==> config.mk <==
export PLATFORM = asap7
export DESIGN_NAME = qos_retry_credit_engine
export DESIGN_NICKNAME = d
export VERILOG_FILES = /design/src/rtl/qos_retry_credit_engine.sv
export SDC_FILE = /design/constraint.sdc
export NUM_CORES = 1
export LEC_CHECK = 0
export ABC_AREA = 1
export BUFFER_PORTS_ARGS = -buffer_cell BUFx2_ASAP7_75t_R
export CAP_MARGIN = 5
export CORE_MARGIN = 1
export CORE_UTILIZATION = 50
export CORNER = BC
export CTS_CLUSTER_DIAMETER = 20
export CTS_CLUSTER_SIZE = 12
export DETAILED_ROUTE_END_ITERATION = 10
export GPL_ROUTABILITY_DRIVEN = 0
export PLACE_DENSITY = 0.68
export SLEW_MARGIN = 20
export SYNTH_ARGS = -nofsm -noshare
export SYNTH_HDL_FRONTEND = slang
export SYNTH_SLANG_ARGS = --single-unit
==> constraint.sdc <==
# times in ps, capacitances in fF
create_clock -name clk -period 954 [get_ports clk]
set_input_delay 190.8 -clock clk [delete_from_list [all_inputs] [get_ports clk]]
set_output_delay 190.8 -clock clk [all_outputs]
set_load 2 [all_outputs]
==> src/rtl/qos_retry_credit_engine.sv <==
// QoS admission / retry / credit engine in front of a shared command pool.
// Admits requests under per-class quotas, queues retryable overflow per
// class, issues credit grants as capacity frees and reclaims stale credits.
// Ports:
//   clk, rst                      clock, synchronous active-high reset
//   req_*                         request handshake (vld/rdy, retry_ok,
//                                 granted, cls, src)
//   rsp_vld/rsp_retry/rsp_src     one-cycle response pulse
//   gnt_vld/gnt_rdy/gnt_src/cls   credit grant handshake
//   rel_vld/rel_cls               downstream release of one pool entry
//   pool_used, rty_used           occupancy (used+reserved), retry fill
//   err_underflow                 sticky release-underflow flag
// Optional: define RTY_AGE_PROMOTE_EN to let long-waiting FIFO heads be
// granted ahead of higher classes.
module qos_retry_credit_engine #(
    parameter int NUM_CLASS   = 4,
    parameter int SRC_W       = 4,
    parameter int POOL_DEPTH  = 32,
    parameter int RTY_DEPTH   = 16,
    parameter int RESERVE_NUM = 2,
    parameter int TIMEOUT_CYC = 64,
    localparam int CLS_W = (NUM_CLASS > 1) ? $clog2(NUM_CLASS) : 1,
    localparam int PU_W  = $clog2(POOL_DEPTH + 1),
    localparam int RU_W  = $clog2(RTY_DEPTH + 1)
) (
    input  logic             clk,
    input  logic             rst,
    input  logic             req_vld,
    output logic             req_rdy,
    input  logic             req_retry_ok,
    input  logic             req_granted,
    input  logic [CLS_W-1:0] req_cls,
    input  logic [SRC_W-1:0] req_src,
    output logic             rsp_vld,
    output logic             rsp_retry,
    output logic [SRC_W-1:0] rsp_src,
    output logic             gnt_vld,
    input  logic             gnt_rdy,
    output logic [SRC_W-1:0] gnt_src,
    output logic [CLS_W-1:0] gnt_cls,
    input  logic             rel_vld,
    input  logic [CLS_W-1:0] rel_cls,
    output logic [PU_W-1:0]  pool_used,
    output logic [RU_W-1:0]  rty_used,
    output logic             err_underflow
);

    localparam int PTR_W = (RTY_DEPTH > 1) ? $clog2(RTY_DEPTH) : 1;
    localparam int TM_W  = $clog2(TIMEOUT_CYC + 1);
    localparam logic [PU_W:0]    LIM_NR   = (PU_W+1)'(POOL_DEPTH);
    localparam logic [PU_W:0]    LIM_R    = (PU_W+1)'(POOL_DEPTH - RESERVE_NUM);
    localparam logic [RU_W-1:0]  RTY_MAX  = RU_W'(RTY_DEPTH);
    localparam logic [TM_W-1:0]  TM_LAST  = TM_W'(TIMEOUT_CYC - 1);
    localparam logic [PTR_W-1:0] PTR_LAST = PTR_W'(RTY_DEPTH - 1);

    function automatic logic [PU_W:0] quota(input int c);
        int q;
        q = POOL_DEPTH >> (NUM_CLASS - 1 - c);
        return (q < 1) ? (PU_W+1)'(1) : (PU_W+1)'(q);
    endfunction

    function automatic logic [PTR_W-1:0] nxt(input logic [PTR_W-1:0] p);
        return (p == PTR_LAST) ? '0 : p + 1'b1;
    endfunction

    logic [PU_W-1:0]  used_q [NUM_CLASS];
    logic [PU_W-1:0]  used_d [NUM_CLASS];
    logic [PU_W-1:0]  resv_q [NUM_CLASS];
    logic [PU_W-1:0]  resv_d [NUM_CLASS];
    logic [RU_W-1:0]  cnt_q  [NUM_CLASS];
    logic [RU_W-1:0]  cnt_d  [NUM_CLASS];
    logic [PTR_W-1:0] wp_q   [NUM_CLASS];
    logic [PTR_W-1:0] wp_d   [NUM_CLASS];
    logic [PTR_W-1:0] rp_q   [NUM_CLASS];
    logic [PTR_W-1:0] rp_d   [NUM_CLASS];
    logic [TM_W-1:0]  tmr_q  [NUM_CLASS];
    logic [TM_W-1:0]  tmr_d  [NUM_CLASS];
    logic [SRC_W-1:0] mem_q  [NUM_CLASS][RTY_DEPTH];

    logic             rsp_vld_q, rsp_retry_q, gnt_vld_q, err_q;
    logic [SRC_W-1:0] rsp_src_q, gnt_src_q;
    logic [CLS_W-1:0] gnt_cls_q;

    logic [PU_W:0]    t_sum, occ_r, t_g;
    logic [RU_W-1:0]  r_sum;
    logic             cls_room, room_nr, room_r, has_resv;
    logic             adm_ok, q_ok, admit, push, consume, new_adm;
    logic             gnt_free, gnt_go, under;
    logic [CLS_W-1:0] sel;
    logic [NUM_CLASS-1:0] g_room, pop, expire, promo;
    logic [NUM_CLASS-1:0] adm_hit, cons_hit, rel_hit, push_hit;

`ifdef RTY_AGE_PROMOTE_EN
    localparam int AG_W = $clog2(2 * TIMEOUT_CYC + 1);
    localparam logic [AG_W-1:0] AG_MAX = AG_W'(2 * TIMEOUT_CYC);
    logic [AG_W-1:0] age_q [NUM_CLASS];
    logic [AG_W-1:0] age_d [NUM_CLASS];

    for (genvar g = 0; g < NUM_CLASS; g++) begin : g_promo
        assign promo[g] = (age_q[g] >= AG_MAX);
    end

    // Head age restarts whenever the head changes or the FIFO is empty.
    always_comb begin
        for (int c = 0; c < NUM_CLASS; c++) begin
            age_d[c] = age_q[c];
            if (cnt_q[c] == '0 || pop[c]) age_d[c] = '0;
            else if (age_q[c] < AG_MAX)   age_d[c] = age_q[c] + 1'b1;
        end
    end

    always_ff @(posedge clk) begin
        if (rst) age_q <= '{default: '0};
        else     age_q <= age_d;
    end
`else
    assign promo = '0;
`endif

    always_comb begin
        t_sum = '0;
        r_sum = '0;
        for (int c = 0; c < NUM_CLASS; c++) begin
            t_sum = t_sum + (PU_W+1)'(used_q[c]) + (PU_W+1)'(resv_q[c]);
            r_sum = r_sum + cnt_q[c];
        end
        occ_r    = (PU_W+1)'(used_q[req_cls]) + (PU_W+1)'(resv_q[req_cls]);
        cls_room = occ_r < quota(int'(req_cls));
        room_nr  = cls_room && (t_sum < LIM_NR);
        room_r   = cls_room && (t_sum < LIM_R);
        has_resv = req_granted && (resv_q[req_cls] != '0);
        adm_ok   = 1'b0;
        q_ok     = 1'b0;
        if (has_resv) begin
            adm_ok = 1'b1;
        end else if (!req_retry_ok) begin
            adm_ok = room_nr;
        end else begin
            // Never bypass sources already waiting in this class.
            adm_ok = room_r && (cnt_q[req_cls] == '0);
            q_ok   = !adm_ok && (r_sum < RTY_MAX);
        end
        admit   = req_vld && adm_ok;
        push    = req_vld && q_ok;
        consume = admit && has_resv;
        new_adm = admit && !has_resv;
        under   = rel_vld && (used_q[rel_cls] == '0);

        // Same-cycle new admission takes the last slot before a grant.
        gnt_free = !gnt_vld_q || gnt_rdy;
        t_g      = t_sum + (PU_W+1)'(new_adm);
        gnt_go   = 1'b0;
        sel      = '0;
        for (int c = 0; c < NUM_CLASS; c++) begin
            g_room[c] = (cnt_q[c] != '0) && (t_g < LIM_R) &&
                        ((PU_W+1)'(used_q[c]) + (PU_W+1)'(resv_q[c]) +
                         (PU_W+1)'(new_adm && req_cls == CLS_W'(c))
                         < quota(c));
            if (g_room[c]) begin
                sel    = CLS_W'(c);
                gnt_go = 1'b1;
            end
        end
        for (int c = 0; c < NUM_CLASS; c++) begin
            if (g_room[c] && promo[c]) sel = CLS_W'(c);
        end
        pop = '0;
        if (gnt_go && gnt_free) pop[sel] = 1'b1;

        for (int c = 0; c < NUM_CLASS; c++) begin
            adm_hit[c]  = admit && (req_cls == CLS_W'(c));
            cons_hit[c] = consume && (req_cls == CLS_W'(c));
            push_hit[c] = push && (req_cls == CLS_W'(c));
            rel_hit[c]  = rel_vld && (rel_cls == CLS_W'(c)) &&
                          (used_q[c] != '0);
            // A consume already clears the timer, so it suppresses expiry.
            expire[c]   = (resv_q[c] != '0) && (tmr_q[c] == TM_LAST) &&
                          !cons_hit[c];
            used_d[c] = used_q[c] + PU_W'(adm_hit[c]) - PU_W'(rel_hit[c]);
            resv_d[c] = resv_q[c] + PU_W'(pop[c]) - PU_W'(cons_hit[c])
                        - PU_W'(expire[c]);
            if (resv_q[c] == '0 || cons_hit[c] || expire[c])
                tmr_d[c] = '0;
            else
                tmr_d[c] = tmr_q[c] + 1'b1;
            cnt_d[c] = cnt_q[c] + RU_W'(push_hit[c]) - RU_W'(pop[c]);
            wp_d[c]  = push_hit[c] ? nxt(wp_q[c]) : wp_q[c];
            rp_d[c]  = pop[c] ? nxt(rp_q[c]) : rp_q[c];
        end
    end

    always_ff @(posedge clk) begin
        if (push) mem_q[req_cls][wp_q[req_cls]] <= req_src;
    end

    always_ff @(posedge clk) begin
        if (rst) begin
            used_q      <= '{default: '0};
            resv_q      <= '{default: '0};
            cnt_q       <= '{default: '0};
            wp_q        <= '{default: '0};
            rp_q        <= '{default: '0};
            tmr_q       <= '{default: '0};
            rsp_vld_q   <= 1'b0;
            rsp_retry_q <= 1'b0;
            rsp_src_q   <= '0;
            gnt_vld_q   <= 1'b0;
            gnt_src_q   <= '0;
            gnt_cls_q   <= '0;
            err_q       <= 1'b0;
        end else begin
            used_q      <= used_d;
            resv_q      <= resv_d;
            cnt_q       <= cnt_d;
            wp_q        <= wp_d;
            rp_q        <= rp_d;
            tmr_q       <= tmr_d;
            rsp_vld_q   <= admit || push;
            rsp_retry_q <= push;
            if (admit || push) rsp_src_q <= req_src;
            err_q       <= err_q || under;
            if (gnt_free) begin
                gnt_vld_q <= gnt_go;
                if (gnt_go) begin
                    gnt_src_q <= mem_q[sel][rp_q[sel]];
                    gnt_cls_q <= sel;
                end
            end
        end
    end

    assign req_rdy       = adm_ok || q_ok;
    assign rsp_vld       = rsp_vld_q;
    assign rsp_retry     = rsp_retry_q;
    assign rsp_src       = rsp_src_q;
    assign gnt_vld       = gnt_vld_q;
    assign gnt_src       = gnt_src_q;
    assign gnt_cls       = gnt_cls_q;
    assign pool_used     = t_sum[PU_W-1:0];
    assign rty_used      = r_sum;
    assign err_underflow = err_q;

endmodule

* After elaboration in Yosys (flattened, before gate mapping)
Memories as Yosys holds them, arrays and structs flattened.
Index checks and enable logic that the tools add are counted.
** Word-level totals
- Memory bits (writable) :: 256
- Memories :: 1
- Register bits after elaboration :: 142
** Memory list
- mem_q :: depth 4, width 64, rd ports 1, clocked after memory_dff 0, write ports 1, line 78 : logic [SRC_W-1:0] mem_q [NUM_CLASS][RTY_DEPTH];
** Cells by class
- Equal/unequal tests :: 18
- Mux-type cells :: 48
- Reductions and logical operators :: 98
- $lt $le $gt $ge :: 18
- Add/sub/neg operators :: 60
- Shift operators :: 1
- Bitwise gates (word level) :: 5
** Operators by type and width (count)
- subtractor 6 x 1 -> 6 bit :: 12
- 2-to-1 mux 4 bit :: 16
- 2-to-1 mux 64 bit :: 1
- nonzero test 6 bit :: 9
- logical AND 1 bit :: 53
- adder 6 x 1 -> 6 bit :: 8
- adder 7 x 6 -> 7 bit :: 6
- binary-select mux 6 bit (select 2 bit) :: 3
- 2-to-1 mux 6 bit :: 6
- adder 6 x 6 -> 7 bit :: 5
- adder 7 x 1 -> 7 bit :: 5
- adder 4 x 1 -> 4 bit, second input constant :: 8
- equality test 4 bit, second input constant :: 8
- less-than comparator 32 x 2 -> 1 bit, second input constant :: 1
- right shift 6 x 32 -> 32 bit, first input constant :: 1
- zero test 6 bit :: 5
- adder 7 x 1 -> 7 bit, second input constant :: 4
- equality test 7 x 6 -> 1 bit, second input constant :: 4
- less-than comparator 7 x 5 -> 1 bit, second input constant :: 3
- adder 5 x 1 -> 5 bit :: 4
- nonzero test 5 bit :: 4
- subtractor 5 x 1 -> 5 bit :: 4
- binary-select mux 4 bit (select 2 bit) :: 2
- binary-select mux 4 bit (select 4 bit) :: 1
- 29 further kinds :: 75

* Longest topological paths before layout
Gate-level depths: netlist of run 1.
- Depth after elaboration :: 29
- Depth in mapped cells :: 39

* Worst setup path after synthesis of run 1
OpenSTA, ideal clock, no wires.
- Kind :: input port to flip-flop
- Start point :: in req_cls[0]
- End point :: reg cnt_q[14] (netlist name)
- Cell stages on the path :: 37
- Arrival :: 833.6 ps
- Path slack :: 105.3 ps
- Data required time :: 938.9 ps
- Buffers on the path :: 3
- Path through :: INVx1 NOR2x2 BUFx2 BUFx2 AO22x1 OA21x2 MAJx2 FAx1 INVx1 FAx1 FAx1 NOR2x1 OAI21x1 AOI211x1 NAND2x1 AOI21x1 NAND2x1 AOI21x1 NAND2x2 NOR2x2 AOI21x1 OAI21x1 AOI21x1 NAND2x2 INVx2 NOR2x1 BUFx3 AND3x1 NAND2x1 AND2x2 NOR2x1 FAx1 INVx1 AND4x1 AOI21x1 AOI21x1 OA21x2
** On the way
- Word-level cells in the longest chain between the ends :: 25
- Elaborated cells between the ends (all ways) :: 75
- Classes of those cells :: add/sub (9); order compare (9); eq/ne (3); shift (1); mux (24); bitwise (1); reduce/logical (28)
** RTL lines
- from (decl) :: line 32 : input logic [CLS_W-1:0] req_cls,
- parallel branches: the longest is 24 deep, another holds less-than comparator 32 x 2 -> 1 bit
- subtractor 5 x 1 -> 5 bit (*) :: line 186 : cnt_d[c] = cnt_q[c] + RU_W'(push_hit[c]) - RU_W'(pop[c]);
- to (signal assigned) :: line 214 : cnt_q <= cnt_d;
- to (decl) :: line 70 : logic [RU_W-1:0] cnt_q [NUM_CLASS];
Mark *: on every way between the ends. The select of a mux whose other input is x is not followed.
A chain may end at the register's enable or synchronous reset.

* Final worst setup path of run 1
- Start point :: in req_cls[1]
- End point :: reg gnt_src_q[2], in the netlist gnt_src[2]
** On the way
- Word-level cells in the longest chain between the ends :: 27
- Elaborated cells between the ends (all ways) :: 70
- Classes of those cells :: add/sub (7); order compare (7); eq/ne (3); shift (1); mux (25); bitwise (3); reduce/logical (23); memory (1)
** RTL lines
- parallel branches: the longest is 27 deep, another holds less-than comparator 32 x 2 -> 1 bit
- to (signal assigned) :: line 225 : gnt_src_q <= mem_q[sel][rp_q[sel]];
- to (decl) :: line 81 : logic [SRC_W-1:0] rsp_src_q, gnt_src_q;
Several ways; the timed one is not identified. The select of a mux whose other input is x is not followed.

==> results by group, run 1 <==
Critical path
  – CP startpoint kind: input port
  – Crit path arrival time: roughly 960 ps
  – Critical path's slowest cell: OAI21x1
  – Setup CP Type: in -> reg
  – Critical path's largest stage delay: 77 ps
  – Max FO, Critical Path: 45
  – CP endpoint kind: register
  – CP required: 1010 ps

Floorplan
  – I/O pins: 41
  – FP Rows: 95
  – Die Width: roughly 28 um
  – Die Span Y: 27.88 um
  – Initial Utilization: about half
  – Die footprint: between 700 and 800 um2
  – CORE AREA: about 660 um2

Layout
  – Share of post-route cells with drive strength above 1: 21.43%
  – Post-route design area: between 300 and 400 um2
  – Post-route insts no fill: about 3000
  – Nets: 2820
  – Final core occ: 52.96%
  – Layout area overhead: 4.674%
  – Antenna Cells: 0

Synth
  – Synth cell types: 39
  – Post-Syn Nets: 2834
  – Sequential fraction of the synthesis area: about a third
  – Synth warnings: 1
  – Simple-gate area share of the yosys netlist: between 20% and 30%
  – Synth top area share: about 35%
  – Compound-cell area share of the yosys netlist: between 20 and 25%
  – Post-Syn Area: approximately 330 um2
  – Count leader, synth: NAND2x1
  – Post-synth top area cell: DFFHQNx1
  – Avg Cell Area, Syn: between 0.1 and 0.15 um2
  – Top_reg_cell synth: DFFHQNx1
  – Mapped Cells: about 2800
  – Top cells by area, synth: DFFHQNx1 (35%), NAND2x1 (12%), OA21x2 (8.9%)
  – Adder-cell area share of the yosys netlist: 3.630%
  – Combinational family with the most area after synthesis: simple AND/OR/NAND/NOR gates
  – Top cells by count, synth: NAND2x1 (470), DFFHQNx1 (398), INVx1 (357), OA21x2 (293), AO21x1 (228)
  – Synth Register Bits: between 300 and 400
  – XOR/XNOR Fraction of Synth Area: between 3 and 4%
  – Post-synth ARST share: 0%

GRT
  – Congestion Overflow GR: 0
  – GRT Total Usage: between 10% and 20%
  – Largest net degree at the start of global routing: 54
  – First-pass GRT wire length: about 12 mm
  – Number of global-route vias before repair: approximately 21000

Clock tree
  – Worst skew pair latency: 72 ps
  – H-tree levels: 2
  – Clk slew on worst S/H paths: ~9.5 ps
  – Post-CTS sizing: 0
  – CTS tree: done
  – TritonCTS Buffers: 39
  – Clock buffer depth: 3
  – Clock root cell: BUFx8
  – Hold Buf Count CTS: 0
  – Post-CTS setup buffers: 0
  – Clock sinks: about 400

Placed design
  – Dpl cells: 2945
  – Post-DP HPWL: around 5.3 mm
  – Port buffer count: 40
  – Placed instance area: approximately 340 um2

Timing
  – Hold_ws: around 37 ps
  – Final hold vios: 0
  – Fin crit period: 905.9 ps
  – Slew headroom: approximately 29%
  – Slew Viols, Final: 0
  – Worst slew pin tran: around 230 ps
  – RSZ-0062 raised after global routing: no
  – Max Freq: roughly 1.1 GHz
  – Setup Skew: 8.310 ps
  – Final period util: between 90% and 100%
  – # setup viols final: 0

Route
  – Detail Route Antenna Nets: 0
  – First-pass DRT Iterations: 4
  – Avg Vias per Cell: a little under 8
  – Iter 0 DRT Violations: roughly 380
  – DRC viols: 0
  – Routed WL: between 7 and 8 mm
  – WL/cell: about 2.5 um
  – Vias: ~23000

Run
  – Max-cap violations: 0

Min path
  – HP Class: reg -> reg

Outcome
  – Outcome: complete, no violations
[path summary, 6_finish.rpt]
| check | startpoint | end | slack, ps | cells after the start |
|---|---|---|---|---|
| worst max-delay path | req_cls[1] | gnt_src[2]$_SDFFE_PP0P_ | 48 | 33 |
| worst min-delay path | err_underflow$_SDFF_PP0_ | err_underflow$_SDFF_PP0_ | 37 | 1 |
| worst max register to register | used_q[2]$_SDFF_PP0_ | gnt_src[2]$_SDFFE_PP0P_ | 51 | 33 |
| worst min register to register | err_underflow$_SDFF_PP0_ | err_underflow$_SDFF_PP0_ | 37 | 1 |
[layout make-up]
class                      instances  area (um2)
tap                              238       6.940
timing repair buffer              66       5.307
clock buffer                      41       12.42
sequential                       398       116.1
clock inverter                     1      0.1458
fill                            3454       311.4
multi-input combinational       1875       193.5
inverter                         368       16.29
[logic make-up (layout without fill, tap and decap cells)]
family,after synthesis,after routing
AOI/OAI and AO/OA,779,779
xor gates and xnor gates,73,73
adders and majority gates,61,61
buffers and inverters,489,476
DFF,398,398
and+or+nand+nor,962,962
[registers in the layout, indices dropped and copies added (netlist names)]
signal,count
rsp_vld,1
err_underflow,1
mem_q,256
cnt_q,20
wp_q,16
rp_q,16
resv_q,24
gnt_vld,1
rsp_src,4
gnt_src,4
rsp_retry,1
gnt_cls,2
used_q,24
tmr_q,28
[layer usage]
metal	GRT usage, %	vias up	routed length [um]
M5	2.321	2	201
M6	0	0	0
M4	1.677	171	621
M2	27.20	12900	2859
M7	0	-	0
M3	25.67	1284	3929
M1	-	8761	-
[cells in the final DEF (no fill, tap or decap), drive strengths merged, types with 42 or more instances in the layout]
| cell | count |
|---|---|
| NAND2 | 475 |
| AOI21 | 141 |
| DFFHQN | 398 |
| AO21 | 228 |
| INV | 369 |
| AND3 | 116 |
| BUF | 107 |
| AND2 | 72 |
| FA | 57 |
| XOR2 | 62 |
| AOI22 | 42 |
| NOR2 | 227 |
| OA21 | 293 |
[worst max-delay path, delay by kind of cell]
family          cells  cell delay [ps]
simple gates       12              186
compound gates     12              279
fa+ha+maj           4              109
buf+inv             5              157
[metrics by stage]
step | setup WS [ps] | setup TNS (ps)
2_1_floorplan | 105.3 | 0
5_1_grt | 21.16 | 0
6_report | 48.10 | 0
4_1_cts | 62.84 | 0
3_5_place_dp | -1.823 | -1.823
3_3_place_gp | 12.47 | 0
Power of run 1 is not shown: default switching activity piles up to over one toggle a cycle in this logic, so the estimate is an artifact.
==> run 2, diff against run 1 <==
Settings changed: ABC_AREA 1 to 0.
Clock period 954 ps to 1110 ps, I/O delays scaled along.
==> results by group, run 2 <==
Outcome
  – Outcome: complete, no violations

Synth
  – Post-synth top area cell: DFFHQNx1
  – Top cells by area, synth: DFFHQNx1 (35%), NOR2x1 (6.9%), AO21x1 (6.7%)
  – Mapped Cells: 2582 (-6.5%)
  – Top_reg_cell synth: DFFHQNx1
  – Synth top area share: 35.08% (+0.44 points)
  – Avg Cell Area, Syn: 0.1281 um2 (+5.6%)
  – Synth warnings: 1 (unchanged)
  – Post-Syn Area: 330.8 um2 (-1.2%)
  – Post-Syn Nets: 2654 (-6.4%)
  – Sequential fraction of the synthesis area: 35.08% (+0.44 points)
  – Synth cell types: 44 (+13%)
  – Post-synth ARST share: 0% (unchanged)
  – Synth Register Bits: 398 (unchanged)
  – Count leader, synth: DFFHQNx1
  – Top cells by count, synth: DFFHQNx1 (398), NOR2x1 (262), AO21x1 (255), AND2x2 (187), BUFx2 (169)

Floorplan
  – Die Span Y: 27.72 um (-0.58%)
  – CORE AREA: 651.0 um2 (-1.7%)
  – Initial Utilization: 50.82% (+0.22 points)
  – Die footprint: 768.5 um2 (-1.2%)
  – FP Rows: 94 (-1.1%)
  – Die Width: 27.72 um (-0.58%)
  – I/O pins: 41 (unchanged)

Layout
  – Commonest non-fill, non-tap cell in the layout: DFFHQNx1
  – Most frequent cells in the layout: DFFHQNx1 (398), NOR2x1 (262), AO21x1 (255)
  – Nets: 2565 (-9.0%)
  – Fillers: 3298 (-4.5%)
  – Layout area overhead: 3.116%
  – Share of post-route cells with drive strength above 1: 32.34% (+11 points)
  – Antenna Cells: 0 (unchanged)
  – Largest register FFs: 256 (unchanged)

Clock tree
  – Clock buffer depth: 3 (unchanged)
  – TritonCTS Buffers: 39 (unchanged)
  – Clock sinks: 398 (unchanged)
  – Post-CTS setup buffers: 0 (unchanged)
  – CTS tree: done
  – H-tree levels: 2 (unchanged)
  – Hold Buf Count CTS: 0 (unchanged)
  – Post-CTS sizing: 0 (unchanged)
  – Clk slew on worst S/H paths: 9 ps (about the same)
  – Clock root cell: BUFx8
  – Worst skew pair latency: 76 ps (+4 ps)

Critical path
  – CP endpoint kind: register
  – CP startpoint kind: register
  – Setup CP Type: reg -> reg
  – Crit path arrival time: 1026 ps (+64 ps)
  – Reg2reg path depth: 22 (-33%)
  – Max FO, Critical Path: 33 (-27%)
  – CP required: 1169 ps (+159 ps)

Placed design
  – Port buffer count: 40 (unchanged)
  – Post-DP HPWL: 5.006 mm (-5.7%)

Route
  – Routed WL: 7.342 mm (-3.5%)
  – Avg Vias per Cell: 8.197 (+5.9%)
  – Detail Route Antenna Nets: 0 (unchanged)
  – First-pass DRT Iterations: 5 (+1)
  – WL/cell: 2.688 um (+5.5%)
  – Iter 0 DRT Violations: 509 (+35%)
  – DRC viols: 0 (unchanged)
  – Vias: 22390 (-3.1%)

Run
  – Max-cap violations: 0 (unchanged)

Timing
  – Final period util: 87.08%
  – Final hold vios: 0 (unchanged)
  – Fin crit period: approximately 970 ps
  – Setup TNS Final: 0 ps (unchanged)
  – Slew Viols, Final: 0 (unchanged)
  – Max Freq: between 1 and 1.5 GHz
  – Worst slew pin tran: 248.2 ps (+21.39 ps)
  – Setup Skew: 9.819 ps (+1.509 ps)
  – RSZ-0062 raised after global routing: no
  – Slew headroom: 22.44% (-6.7 points)
  – # setup viols final: 0 (unchanged)

Min path
  – HP Class: reg -> reg
  – WHS Path Cells: 1 (unchanged)

GRT
  – GRT Total Usage: 11.31% (-0.46 points)
  – Largest net degree at the start of global routing: 71 (+31%)
  – Congestion Overflow GR: 0 (unchanged)
  – First-pass GRT wire length: 11.11 mm (-3.7%)
  – Number of global-route vias before repair: 19970 (-6.2%)
-- run 2: cell count changes after synthesis, moves of 85 or more --
cell,change
AND2x2,+116
INVx1,-192
OA211x2,+85
XNOR2x2,+92
OA21x2,-128
OR3x1,+115
NAND2x1,-330
-- run 2: layout make-up --
| class | count | area (um2) | area share [%] |
|---|---|---|---|
| clock buffer | 39 | 11.78 | 3.453 |
| tap | 236 | 6.882 | 2.017 |
| sequential | 398 | 116.1 | 34.02 |
| timing repair buffer | 58 | 4.957 | 1.453 |
| multi-input combinational | 1829 | 192.9 | 56.54 |
| clock inverter | 4 | 1.225 | 0.3590 |
| inverter | 167 | 7.363 | 2.158 |
-- run 2: routing by layer --
layer / track usage (%) / routed length (um) / vias up / share of wire, %
M5: 1.410 / 107 / 0 / 1.5
M1: - / - / 8367 / -
M6: 0 / 0 / 0 / 0
M7: 0 / 0 / - / 0
M3: 22.47 / 3506 / 1321 / 48
M2: 28.84 / 2992 / 12600 / 41
M4: 2.326 / 735 / 94 / 10
-- run 2: worst max-delay path, cell delays in order, from the launching register on --
cell      delay [ps]
DFFHQNx1          65
INVx1             32
FAx1              60
FAx1              65
FAx1              38
INVx1             15
FAx1              96
FAx1              44
INVx1             13
MAJx2             22
MAJx2             21
XOR2x2            26
INVx1             12
OR5x1             56
OA211x2           31
OA31x2            39
AND2x2            60
NAND2x1           66
NAND2x1           63
OA211x2           54
OA211x2           24
NOR2x1            10
AO211x2           21
-- run 2: final timing paths --
check | from | slack (ps) | end
hold / removal | err_underflow$_SDFF_PP0_ | 37 | err_underflow$_SDFF_PP0_
hold reg to reg | err_underflow$_SDFF_PP0_ | 37 | err_underflow$_SDFF_PP0_
setup reg to reg | used_q[8]$_SDFF_PP0_ | 143 | gnt_src[2]$_SDFFE_PP0P_
setup / recovery | used_q[8]$_SDFF_PP0_ | 143 | gnt_src[2]$_SDFFE_PP0P_
-- run 2: metrics by stage --
step / worst slack (ps) / cells / hold WS, ps / utilization, % / instance area, um2
2_1_floorplan: 256.5 / 2582 / 35.35 / - / 330.8
3_3_place_gp: 137.9 / 2686 / 36.38 / 50.31 / 327.5
3_5_place_dp: 123.9 / 2686 / 36.73 / 50.31 / 327.5
4_1_cts: 156.8 / 2729 / 36.99 / 52.30 / 340.5
5_1_grt: 126.1 / 2731 / 37.67 / 52.40 / 341.1
6_report: 143.4 / 2731 / 36.71 / 52.40 / 341.1
-- run 2: cell families after synthesis --
kind of cell               after synthesis  synth area share [%]
buffers and inverters                  355                 6.637
and+or+nand+nor                        932                 25.24
xor gates and xnor gates               137                 6.646
adders and majority gates               69                 3.993
DFF                                    398                 35.08
AOI/OAI and AO/OA                      691                 22.41
Power of run 2 is left out for the same reason.
